## src/rtl/mdu_hilo_if.sv

```systemverilog
// mdu_hilo_if: request/result bundle between the multicycle controller and the
// HI/LO multiply/divide unit. The controller owns the master side.
interface mdu_hilo_if;
    logic        start;
    logic [1:0]  op;
    logic [31:0] rs_data;
    logic [31:0] rt_data;
    logic        hi_we;
    logic        lo_we;
    logic        busy;
    logic        done;
    logic [31:0] hi;
    logic [31:0] lo;

    modport master (
        output start, op, rs_data, rt_data, hi_we, lo_we,
        input  busy, done, hi, lo
    );

    modport slave (
        input  start, op, rs_data, rt_data, hi_we, lo_we,
        output busy, done, hi, lo
    );
endinterface

```

## src/rtl/mdu_hilo.sv

```systemverilog
// mdu_hilo: iterative 32x32 multiply (shift-add) and divide (restoring) unit
// with its own HI/LO registers. One operand bit is processed per cycle, so a
// MULT/DIV takes 32 iteration cycles plus one sign-fixup cycle.
//
// Build option: define MDU_DIV_EN to build the divider. Without it, DIV/DIVU
// are accepted but complete immediately with HI/LO untouched.
module mdu_hilo (
    input  logic      clk,
    input  logic      rst,
    mdu_hilo_if.slave bus
);

    localparam int         ITER = 32;
    localparam logic [4:0] LAST = 5'(ITER - 1);

    // S_DIV is only ever entered when the divider is built.
    typedef enum logic [1:0] {
        S_IDLE = 2'd0,
        S_MUL  = 2'd1,
        S_DIV  = 2'd2,
        S_FIX  = 2'd3
    } state_t;

    state_t      state;
    logic [4:0]  cnt;
    logic [63:0] acc;      // mul: {partial product, multiplier}; div: quotient in [31:0]
    logic [31:0] a_mag;    // multiplicand magnitude / dividend magnitude
    logic        neg_q;    // operand signs differ: negate product / quotient
`ifdef MDU_DIV_EN
    logic [31:0] b_mag;    // divisor magnitude
    logic [31:0] rem;      // partial remainder (always < divisor)
    logic        neg_r;    // dividend negative: remainder takes its sign
    logic        div_zero;
    logic        is_div;
`endif

    logic        op_signed;
    logic        a_neg_in;
    logic        b_neg_in;
    logic [31:0] a_mag_in;
    logic [31:0] b_mag_in;
    logic [32:0] mul_sum;
    logic [63:0] mul_next;
    logic [63:0] prod_fix;
`ifdef MDU_DIV_EN
    logic [32:0] div_shift;
    logic [32:0] div_diff;
    logic [31:0] quo_fix;
    logic [31:0] rem_fix;
    logic [31:0] dvd_raw;
`endif

    // Operand conditioning, one iteration step and the sign fixup values.
    // NOTE: every signal here is assigned on every path, so no latch is inferred.
    always_comb begin
        op_signed = ~bus.op[0];
        a_neg_in  = op_signed & bus.rs_data[31];
        b_neg_in  = op_signed & bus.rt_data[31];
        a_mag_in  = a_neg_in ? -bus.rs_data : bus.rs_data;
        b_mag_in  = b_neg_in ? -bus.rt_data : bus.rt_data;

        mul_sum   = {1'b0, acc[63:32]} + (acc[0] ? {1'b0, a_mag} : 33'd0);
        mul_next  = {mul_sum, acc[31:1]};
        prod_fix  = neg_q ? -acc : acc;
`ifdef MDU_DIV_EN
        div_shift = {rem, acc[31]};
        div_diff  = div_shift - {1'b0, b_mag};
        quo_fix   = neg_q ? -acc[31:0] : acc[31:0];
        rem_fix   = neg_r ? -rem : rem;
        dvd_raw   = neg_r ? -a_mag : a_mag;
`endif
    end

    // Control FSM, iteration datapath and HI/LO registers.
    // NOTE: sequential state uses non-blocking assignments so every register
    // samples pre-edge values, independent of statement order.
    always_ff @(posedge clk or posedge rst) begin
        if (rst) begin
            state    <= S_IDLE;
            cnt      <= '0;
            acc      <= '0;
            a_mag    <= '0;
            neg_q    <= 1'b0;
`ifdef MDU_DIV_EN
            b_mag    <= '0;
            rem      <= '0;
            neg_r    <= 1'b0;
            div_zero <= 1'b0;
            is_div   <= 1'b0;
`endif
            bus.busy <= 1'b0;
            bus.done <= 1'b0;
            bus.hi   <= '0;
            bus.lo   <= '0;
        end else begin
            bus.done <= 1'b0;
            case (state)
                S_IDLE: begin
                    if (bus.start) begin
                        // start wins over a simultaneous MTHI/MTLO
                        cnt   <= '0;
                        a_mag <= a_mag_in;
                        neg_q <= a_neg_in ^ b_neg_in;
`ifdef MDU_DIV_EN
                        b_mag    <= b_mag_in;
                        rem      <= '0;
                        neg_r    <= a_neg_in;
                        div_zero <= (bus.rt_data == 32'd0);
                        is_div   <= bus.op[1];
                        acc      <= {32'd0, bus.op[1] ? a_mag_in : b_mag_in};
                        bus.busy <= 1'b1;
                        state    <= bus.op[1] ? S_DIV : S_MUL;
`else
                        acc <= {32'd0, b_mag_in};
                        if (bus.op[1]) begin
                            bus.done <= 1'b1;
                        end else begin
                            bus.busy <= 1'b1;
                            state    <= S_MUL;
                        end
`endif
                    end else begin
                        if (bus.hi_we) bus.hi <= bus.rs_data;
                        if (bus.lo_we) bus.lo <= bus.rs_data;
                    end
                end

                S_MUL: begin
                    acc <= mul_next;
                    cnt <= cnt + 5'd1;
                    if (cnt == LAST) state <= S_FIX;
                end

`ifdef MDU_DIV_EN
                S_DIV: begin
                    // trial subtract: keep the difference when it did not borrow
                    acc[31:0] <= {acc[30:0], ~div_diff[32]};
                    rem       <= div_diff[32] ? div_shift[31:0] : div_diff[31:0];
                    cnt       <= cnt + 5'd1;
                    if (cnt == LAST) state <= S_FIX;
                end
`endif

                S_FIX: begin
                    bus.busy <= 1'b0;
                    bus.done <= 1'b1;
                    state    <= S_IDLE;
`ifdef MDU_DIV_EN
                    if (is_div) begin
                        // divide by zero returns all-ones quotient and the raw dividend
                        bus.lo <= div_zero ? 32'hFFFF_FFFF : quo_fix;
                        bus.hi <= div_zero ? dvd_raw : rem_fix;
                    end else
`endif
                    begin
                        bus.hi <= prod_fix[63:32];
                        bus.lo <= prod_fix[31:0];
                    end
                end

                default: state <= S_IDLE;
            endcase
        end
    end

endmodule
```

## src/flat_wrapper.sv

```systemverilog
// flat-port wrapper written by rule: the top's interface ports become plain ports
module mdu_hilo_flat 
  (clk, rst, bus_start, bus_op, bus_rs_data, bus_rt_data, bus_hi_we, bus_lo_we, bus_busy, bus_done, bus_hi, bus_lo);
  mdu_hilo_if bus_i ();
  input  logic clk;
  input  logic rst;
  input wire logic [$bits(bus_i.start)-1:0] bus_start;
  input wire logic [$bits(bus_i.op)-1:0] bus_op;
  input wire logic [$bits(bus_i.rs_data)-1:0] bus_rs_data;
  input wire logic [$bits(bus_i.rt_data)-1:0] bus_rt_data;
  input wire logic [$bits(bus_i.hi_we)-1:0] bus_hi_we;
  input wire logic [$bits(bus_i.lo_we)-1:0] bus_lo_we;
  output wire logic [$bits(bus_i.busy)-1:0] bus_busy;
  output wire logic [$bits(bus_i.done)-1:0] bus_done;
  output wire logic [$bits(bus_i.hi)-1:0] bus_hi;
  output wire logic [$bits(bus_i.lo)-1:0] bus_lo;
  assign bus_i.start = bus_start;
  assign bus_i.op = bus_op;
  assign bus_i.rs_data = bus_rs_data;
  assign bus_i.rt_data = bus_rt_data;
  assign bus_i.hi_we = bus_hi_we;
  assign bus_i.lo_we = bus_lo_we;
  assign bus_busy = bus_i.busy;
  assign bus_done = bus_i.done;
  assign bus_hi = bus_i.hi;
  assign bus_lo = bus_i.lo;
  mdu_hilo u_core (.clk(clk), .rst(rst), .bus(bus_i));
endmodule
```

## config.mk

```make
export PLATFORM = asap7
export DESIGN_NAME = mdu_hilo_flat
export DESIGN_NICKNAME = d
export VERILOG_FILES = /design/src/rtl/mdu_hilo_if.sv /design/src/rtl/mdu_hilo.sv /design/src/flat_wrapper.sv
export SDC_FILE = /design/constraint.sdc
export NUM_CORES = 1
export LEC_CHECK = 0
export BUFFER_PORTS_ARGS = -buffer_cell BUFx2_ASAP7_75t_R
export CAP_MARGIN = 20
export CORE_ASPECT_RATIO = 1.1
export CORE_UTILIZATION = 45
export CORNER = TC
export CTS_CLUSTER_SIZE = 16
export DETAILED_ROUTE_END_ITERATION = 10
export PLACE_DENSITY = 0.72
export REMOVE_ABC_BUFFERS = 1
export SLEW_MARGIN = 20
export SYNTH_ARGS = -nofsm -noshare
export SYNTH_HDL_FRONTEND = slang
export SYNTH_SLANG_ARGS = --single-unit
```

## constraint.sdc

```tcl
# times in ps, capacitances in fF
create_clock -name clk -period 548 [get_ports clk]
set_input_delay 82.2 -clock clk [delete_from_list [all_inputs] [get_ports clk]]
set_output_delay 82.2 -clock clk [all_outputs]
set_load 2 [all_outputs]
```

# Word-level counts from Yosys, hierarchy flattened
# Cells that the tools add are included.
# Widths: inputs -> output; s select.
[totals]
rom_bits = 0
mem_bits_rw = 0
register_bits = 170
elab_cells = 60
n_memories = 0
output_inout_bits = 66
in_bits = 71
latchBits = 0
[classes]
magnitude_cmp = 0
n_eq_ne = 9
mux = 24
bitwise_logic = 4
add_sub_neg = 5
n_shift = 0
n_reduce_logical = 9
div = 0
mul = 0
[op_table]
columns = ["op", "count"]
rows = [
  ["$mux 32", 7],
  ["$mux 64", 2],
  ["$pmux 32 s2", 2],
  ["$pmux 64 s2", 1],
  ["$neg 32->32", 2],
  ["$neg 64->64", 1],
  ["$add 32x33->33", 1],
  ["$reduce_and 3->1", 4],
  ["$ne 2x2->1 const B", 5],
  ["$pmux 5 s2", 1],
  ["$mux 2", 3],
  ["$add 5x1->5 const B", 1],
  ["$eq 5x5->1 const B", 1],
  ["$mux 5", 1],
  ["$mux 1", 4],
  ["$pmux 1 s2", 2],
  ["$pmux 2 s2", 1],
  ["$reduce_and 2->1", 2],
  ["$reduce_bool 2->1", 2],
  ["$and 1x1->1", 2],
  ["$eq 2x1->1 const B", 1],
  ["$eq 2x2->1 const B", 1],
  ["$logic_not 2->1", 1],
  ["$ne 2x1->1 const B", 1],
  ["other kinds (2)", 2],
]

# Logic depth before layout (Yosys ltp)
# Gate-level depths: netlist (run 1).
[depth]
word_depth = 5
depth_mapped = 16
ltp_nobuf = 11

# Worst setup path before layout (run 1)
# Ideal clock, no wire load.
[synth_path]
path_kind = "flip-flop to flip-flop"
start = "register u_core.acc[0]"
end = "register u_core.acc[53]"
path_slack_ps = -54.3
arrival_time_ps = 593.6
n_path_buf = 6
required_ps = 539.3
synth_period_minus_slack_ps = 602.3
path_stages_with_launch = 17
setup_time_ps = 8.7
path_cell_list = "DFFASRHQNx1 > BUFx3 > BUFx2 > BUFx2 > BUFx2 > BUFx3 > BUFx2 > NOR2x1 > FAx1 > OA21x2 > OA21x2 > AO211x2 > AOI221x1 > OA21x2 > AOI221x1 > XNOR2x2 > AO32x1"
[synth_between]
elab_chain_cells = 3
[synth_lines]
columns = ["item", "line_no", "rtl"]
rows = [
  ["start, declared", "mdu_hilo.sv:26", "logic [63:0] acc;"],
  ["start signal, assigned", "mdu_hilo.sv:114", "acc <= {32'd0, b_mag_in};"],
  ["start signal, assigned", "mdu_hilo.sv:129", "acc <= mul_next;"],
  ["$mux 32", "mdu_hilo.sv:62", "mul_sum = {1'b0, acc[63:32]} + (acc[0] ? {1'b0, a_mag} : 33'd0);"],
  ["$add 32x33->33", "mdu_hilo.sv:62", ""],
  ["$pmux 64 s2", "mdu_hilo.sv:97", "case (state)"],
]
# Every way passes these cells.
# A chain may end at the register's enable or synchronous reset.

# Worst setup path after layout (run 1)
[layout_path]
start = "register u_core.acc[0]"
end = "register u_core.acc[56]"
# The elaborated chain is that of the path after synthesis.

==> flow_summary.yaml, run 1 <==
run:
  drv_cap: 0
timing:
  finalWorstSetupSlack_ps: 34.5
  finalCritPeriodShare_pct: 93.7
  fin_worst_skew_ps: 8.29
  slew_violations: 0
  maxSlewHeadroom_pct: 15.5
  setup_viol_count_final: 0
  max_freq_mhz: 1950
  rsz0062_at_grt: "false"
  worstMarginPinSlew_ps: 270
  hold_violations: 0
  period_needed_ps: 513
die:
  initial_utilization_pct: 45.3
  rows: 83
  dieArea_um2: 552
  die_height_um: 24.5
  die_w_um: 22.5
  ios: 137
  core_area_um2: 459
worst_setup_path:
  r2r-end: "u_core.acc[56]"
  start_kind: "register"
  worstSetupEndpointType: "register"
  critical_path_class: "register to register"
  arrival_ps: 565
  crit_slowest_cell: "DFFASRHQNx1"
  ff2ff_path_depth: 9
  cp_cell_sequence: "BUFx10 -> NOR3x1 -> OR4x1 -> AO31x2 -> OR2x2 -> OR5x1 -> OA211x2 -> XOR2x2 -> OAI22x1"
  rr_startpoint: "u_core.acc[0]"
  regToRegSetupSlack_ps: 35
  crit_fanout: 101
  worstPathRequired_ps: 599
  max_stage_delay_ps: 66
placement:
  dp_hpwl_mm: 3.93
  gp_congestion: 0.599
  dp_slack_ps: 70.0
  io_buffers: 136
global_route:
  grt_max_degree: 102
  grt.overflow.total: 0
  gr-usage-all-layers_pct: 11.2
  grt_pass1_vias: 14300
  grt_first_pass_wirelength_mm: 7.95
clocking:
  clkTransAtPathRegs_ps: 14
  insertion_delay_ps: 84
  cts_root_buffer: "BUFx8"
  cts_setup_buffers: 0
  cts_buffers: 17
  cts_buffer_depth: 2
  cts_htree_levels: 4
  tritoncts: "built"
  hold_buffers: 0
  ctsResizeCount: 0
  cts_sinks: 170
route:
  vias: 16200
  m4_length_um: 570
  vias_per_cell: 8.22
  drcViolationCount: 0
  totalWireLength_mm: 5.23
  dr_wl_m3_mm: 2.79
  firstDrtPassIters: 4
  routedWlPerCell_um: 2.66
  ant_nets: 0
  wl_m2_mm: 1.74
  drtIter0Drc: 567
layout:
  syn_to_final_growth_pct: 10.9
  multi_input_area_um2: 128
  antenna_cells: 0
  nFillCells: 2373
  regArea_um2: 64.4
  drive_above_1_share_pct: 35.5
  fin_nets: 1862
synth:
  synth_xor_area_share_pct: 12.6
  synth_comb_area_leader: "compound AO/OA/AOI/OAI gates"
  synth_cell_types: 45
  synth-main-ff-cell: "DFFASRHQNx1"
  syn_inst: 1566
  syn_area_um2: 208
  avgSynthCellArea_um2: 0.133
  ys_async_sr_fraction_pct: 100
  ys_ff_latch: 170
  synthSimpleGateAreaFrac_pct: 23.1
  yosys_warnings: 1
  synthAdderAreaFrac_pct: 1.17
  synth_compound_area_share_pct: 24.8
  synth-seq-area-share_pct: 31.0
hold_path:
  hold_class: "input pin to asynchronous set/reset pin"
power_and_ir_drop:
  cellLeakagePower_nw: 159
  total_power_mw: 3.48
  peakVddDrop_mv: 4.63
  powerDensity_nw_per_um2: 15100
status:
  outcome: "finished clean"
==> synthesized netlist by cell type (11+ instances only) <==
cell type | instances | area share, %
DFFASRHQNx1 | 170 | 31
INVx1 | 141 | 3.0
BUFx2 | 119 | 4.2
AO21x1 | 112 | 4.7
XNOR2x2 | 107 | 8.3
OA21x2 | 106 | 5.2
NOR2x1 | 101 | 4.2
AND3x1 | 76 | 3.2
AND2x2 | 75 | 3.2
AO221x1 | 65 | 4.6
OR3x1 | 61 | 2.6
XOR2x2 | 55 | 4.2
OR2x2 | 48 | 2.0
NAND2x1 | 42 | 1.8
OAI21x1 | 35 | 2.0
AND4x1 | 33 | 1.6
AO32x1 | 26 | 1.5
AOI21x1 | 26 | 1.5
OR4x1 | 25 | 1.2
MAJx2 | 17 | 1.1
OR5x1 | 17 | 0.95
AND5x1 | 14 | 0.79
NOR3x1 | 14 | 1.1
OA222x2 | 12 | 1.0
OAI22x1 | 11 | 0.77
==> routing by layer <==
metal  track usage [%]  vias up  part of all wire (%)
M7                   0        -                     0
M6                   0        0                     0
M5                2.51        0                   2.6
M4                2.24      146                    11
M3                24.6     1150                    53
M2                25.0     9059                    33
M1                   -     5827                     -
==> worst max path at each step <==
stage               startpoint               end  slack (ps)
2_1_floorplan    u_core.acc[0]    u_core.acc[54]        -299
3_3_place_gp    bus_rs_data[3]  u_core.a_mag[25]          74
3_5_place_dp    bus_rs_data[3]  u_core.a_mag[25]          70
4_1_cts        u_core.a_mag[0]    u_core.acc[53]          71
5_1_grt          u_core.acc[0]    u_core.acc[56]          54
6_report         u_core.acc[0]    u_core.acc[56]          35
==> cell families (layout without fill, tap and decap cells) <==
family,after synthesis,count (layout)
buffers and inverters,264,331
and+or+nand+nor,512,512
adders and majority gates,18,18
AOI/OAI and AO/OA,438,438
xor gates and xnor gates,163,163
DFF,170,170
other,1,170
==> critical path, delay by kind of cell, from the launching register on <==
kind | cells | cell delay [ps]
AO/OA/AOI/OAI | 3 | 81
AND/OR/NAND/NOR | 4 | 185
XOR/XNOR | 1 | 28
flip-flops | 1 | 66
buffers and inverters | 1 | 43
==> cell usage in the layout (no fill, tap or decap), types with 25 or more instances in the layout <==
| master | n |
|---|---|
| DFFASRHQNx1 | 170 |
| TIEHIx1 | 170 |
| INVx1 | 140 |
| BUFx2 | 137 |
| AO21x1 | 112 |
| XNOR2x2 | 107 |
| OA21x2 | 106 |
| NOR2x1 | 101 |
| AND3x1 | 76 |
| AND2x2 | 75 |
| AO221x1 | 65 |
| OR3x1 | 61 |
| XOR2x2 | 55 |
| OR2x2 | 48 |
| NAND2x1 | 42 |
| OAI21x1 | 35 |
| AND4x1 | 33 |
| AOI21x1 | 26 |
| AO32x1 | 26 |
| OR4x1 | 25 |
==> power breakdown <==
group	internal [mW]	switching, mW	total [mW]
Sequential	0.646	0.303	0.950
Clock	0.256	0.164	0.419
Combinational	1.12	0.985	2.11
Total	2.03	1.45	3.48
==> flip-flops by register name, summed over array words and instances, names as in the netlist <==
register         count
u_core.bus.hi       32
u_core.neg_q         1
u_core.a_mag        32
u_core.acc          64
u_core.bus.busy      1
u_core.state         2
u_core.cnt           5
u_core.bus.lo       32
u_core.bus.done      1
==> final cells by class <==
class	count	area share (%)
Clock buffer	24	2.83
Clock inverter	7	0.285
Inverter	141	2.69
Multi-Input combinational cell	1131	55.6
Sequential cell	170	27.9
Tap cell	166	2.10
Tie cell	170	3.22
Timing Repair Buffer	159	5.35
==> per-stage QoR <==
stage	hold WS [ps]	std cells	area [um2]	utilization, %	setup TNS (ps)
floorplan	60.0	1612	206	-	-17639
global placement	64.9	1935	223	48.7	0
detailed placement	65.4	1935	223	48.7	0
CTS	20.2	1966	230	50.2	0
global route	20.1	1968	231	50.3	0
finish	15.5	1968	231	50.3	0
(Power assumes the default switching activity.)
==> inputs of run 2 (changes only) <==
--- a/config.mk
+++ b/config.mk
@@ -12,7 +12,7 @@
 export CORNER = TC
 export CTS_CLUSTER_SIZE = 16
 export DETAILED_ROUTE_END_ITERATION = 10
-export PLACE_DENSITY = 0.72
+export PLACE_DENSITY = 0.7
 export REMOVE_ABC_BUFFERS = 1
 export SLEW_MARGIN = 20
 export SYNTH_ARGS = -nofsm -noshare
==> constraint.sdc (replaced) <==
# times in ps, capacitances in fF
create_clock -name clk -period 535 [get_ports clk]
set_input_delay 80.25 -clock clk [delete_from_list [all_inputs] [get_ports clk]]
set_output_delay 80.25 -clock clk [all_outputs]
set_load 2 [all_outputs]
==> run 2 against run 1 <==
Against the previous run: fmax fell by 1.2%; clock skew rose by 13 ps; combinational power rose by 2%; routed wire length barely moved; critical path depth did not move; sequential cell count did not move; non-clock buffer count rose by 1; sequential power rose by 2%; via count fell by 0.16%; final area rose by 0.31%; sequential share of layout area fell by 0.086 points; clock power rose by 2%; critical path type unchanged.
==> flow_summary.yaml, run 2 (synthesis results as in run 1) <==
status:
  outcome: "finished clean"
die:
  core_area_um2: 459
  initial_utilization_pct: 45.3
  dieArea_um2: 552
  ios: 137
  die_height_um: 24.5
  die_w_um: 22.5
  rows: 83
global_route:
  grt.busiest_layer: "M2"
  grt_pass1_vias: 14200
  use_m3_pct: 24.0
  grt.m4_usage_pct: 2.38
  grt_use_m2_pct: 25.2
  grt.overflow.total: 0
  grt_first_pass_wirelength_mm: 7.92
  gr-usage-all-layers_pct: 11.3
  grt_max_degree: 102
timing:
  slew_violations: 0
  setup_tns_ps: 0
  finalCritPeriodShare_pct: 97.1
  fin_worst_skew_ps: 21.0
  maxSlewHeadroom_pct: 11.1
  finalWorstSetupSlack_ps: 15.6
  worstMarginPinSlew_ps: 284
  setup_viol_count_final: 0
  period_needed_ps: 519
  max_freq_mhz: 1930
  rsz0062_at_grt: "false"
  hold_violations: 0
worst_setup_path:
  worstPathRequired_ps: 595
  worstSetupEndpointType: "register"
  critical_path_class: "register to register"
  crit_fanout: 101
  regToRegSetupSlack_ps: 16
  ff2ff_path_depth: 9
  r2r-end: "u_core.acc[56]"
  rr_startpoint: "u_core.acc[0]"
  arrival_ps: 580
  start_kind: "register"
run:
  drv_cap: 0
route:
  vias: 16200
  totalWireLength_mm: 5.23
  drtIter0Drc: 474
  vias_per_cell: 8.20
  firstDrtPassIters: 4
  routedWlPerCell_um: 2.66
  ant_nets: 0
  drcViolationCount: 0
clocking:
  cts_htree_levels: 4
  cts_sinks: 170
  ctsResizeCount: 0
  cts_setup_buffers: 0
  clkTransAtPathRegs_ps: 14
  cts_buffer_depth: 2
  cts_buffers: 17
  hold_buffers: 0
  cts_root_buffer: "BUFx8"
  insertion_delay_ps: 92
  tritoncts: "built"
power_and_ir_drop:
  p_sw_mw: 1.48
  pwr-share-clk_pct: 12.0
  cellLeakagePower_nw: 160
  peakVddDrop_mv: 4.91
  powerDensity_nw_per_um2: 15400
  power_frac_comb_pct: 60.9
  swShare_pct: 41.7
  pwr-share-seq_pct: 27.2
  p_int_mw: 2.07
layout:
  drive_above_1_share_pct: 35.6
  syn_to_final_growth_pct: 11.3
  fin_nets: 1863
  final_cell_mix: "DFFASRHQNx1 (170), TIEHIx1 (170), INVx1 (140), BUFx2 (140), AO21x1 (112)"
  nFillCells: 2365
  antenna_cells: 0
  top_register: "u_core.acc"
  final-instance-count-excl-fill: 1970
  largest_register_ffs: 64
placement:
  dp_slack_ps: 56.2
  gp_congestion: 0.606
  place_inst: 1935
  io_buffers: 136
  dp_hpwl_mm: 3.93
hold_path:
  hold_class: "input pin to asynchronous set/reset pin"
run 2: cell types whose count changed in the layout (fill, tap and decap cells not counted):
cell,delta
BUFx2,+3
BUFx24,+2
BUFx6f,-2
BUFx8,+1
INVx3,-1
INVx5,+1
BUFx10,-1
BUFx3,-1
run 2: layout make-up:
class	count	area (um2)	share of cell area, %
multi-input combinational	1131	128	55.4
timing repair buffer	160	13.1	5.67
sequential	170	64.4	27.9
tie	170	7.44	3.21
clock inverter	7	0.685	0.296
clock buffer	25	6.43	2.78
tap	166	4.84	2.09
inverter	141	6.21	2.69
run 2: power by group through the flow:
| stage | Combinational, mW | Sequential [mW] | Clock, mW |
|---|---|---|---|
| global placement | 2.13 | 0.965 | 0 |
| CTS | 2.15 | 0.961 | 0.428 |
| detailed placement | 2.14 | 0.967 | 0 |
| finish | 2.16 | 0.966 | 0.426 |
| floorplan | 1.81 | 0.967 | 0 |
| global route | 2.24 | 0.980 | 0.439 |
run 2: worst max-delay path, stage by stage (launching register included):
cell and delay (ps):
DFFASRHQNx1 73, BUFx10 43, NOR3x1 64, OR4x1 53, AO31x2 26, OR2x2 24, OR5x1 46, OA211x2 40
XOR2x2 28, OAI22x1 14
run 2: stage by stage:
stage | utilization, % | hold WS, ps | total power [mW] | cell area, um2
2_1_floorplan | - | 60.0 | 2.78 | 206
3_3_place_gp | 48.7 | 64.7 | 3.09 | 223
3_5_place_dp | 48.7 | 65.3 | 3.11 | 223
4_1_cts | 50.2 | 17.3 | 3.54 | 230
5_1_grt | 50.4 | 10.8 | 3.66 | 231
6_report | 50.4 | 13.1 | 3.56 | 231
run 2: layer usage:
layer | vias to the layer above | wire length, um
M6 | 0 | 0
M1 | 5829 | -
M5 | 0 | 156
M7 | - | 0
M3 | 1118 | 2740
M2 | 9050 | 1790
M4 | 159 | 546
run 2: how the worst max path moves through the flow:
stage,start,to,slack (ps),cells past startpoint
floorplan,u_core.acc[0],u_core.acc[54],-312,8
finish,u_core.acc[0],u_core.acc[56],16,9
detailed placement,bus_rs_data[3],u_core.a_mag[25],56,9
global placement,bus_rs_data[3],u_core.a_mag[25],60,9
global route,u_core.acc[0],u_core.acc[53],36,9
CTS,u_core.acc[0],u_core.acc[53],59,11
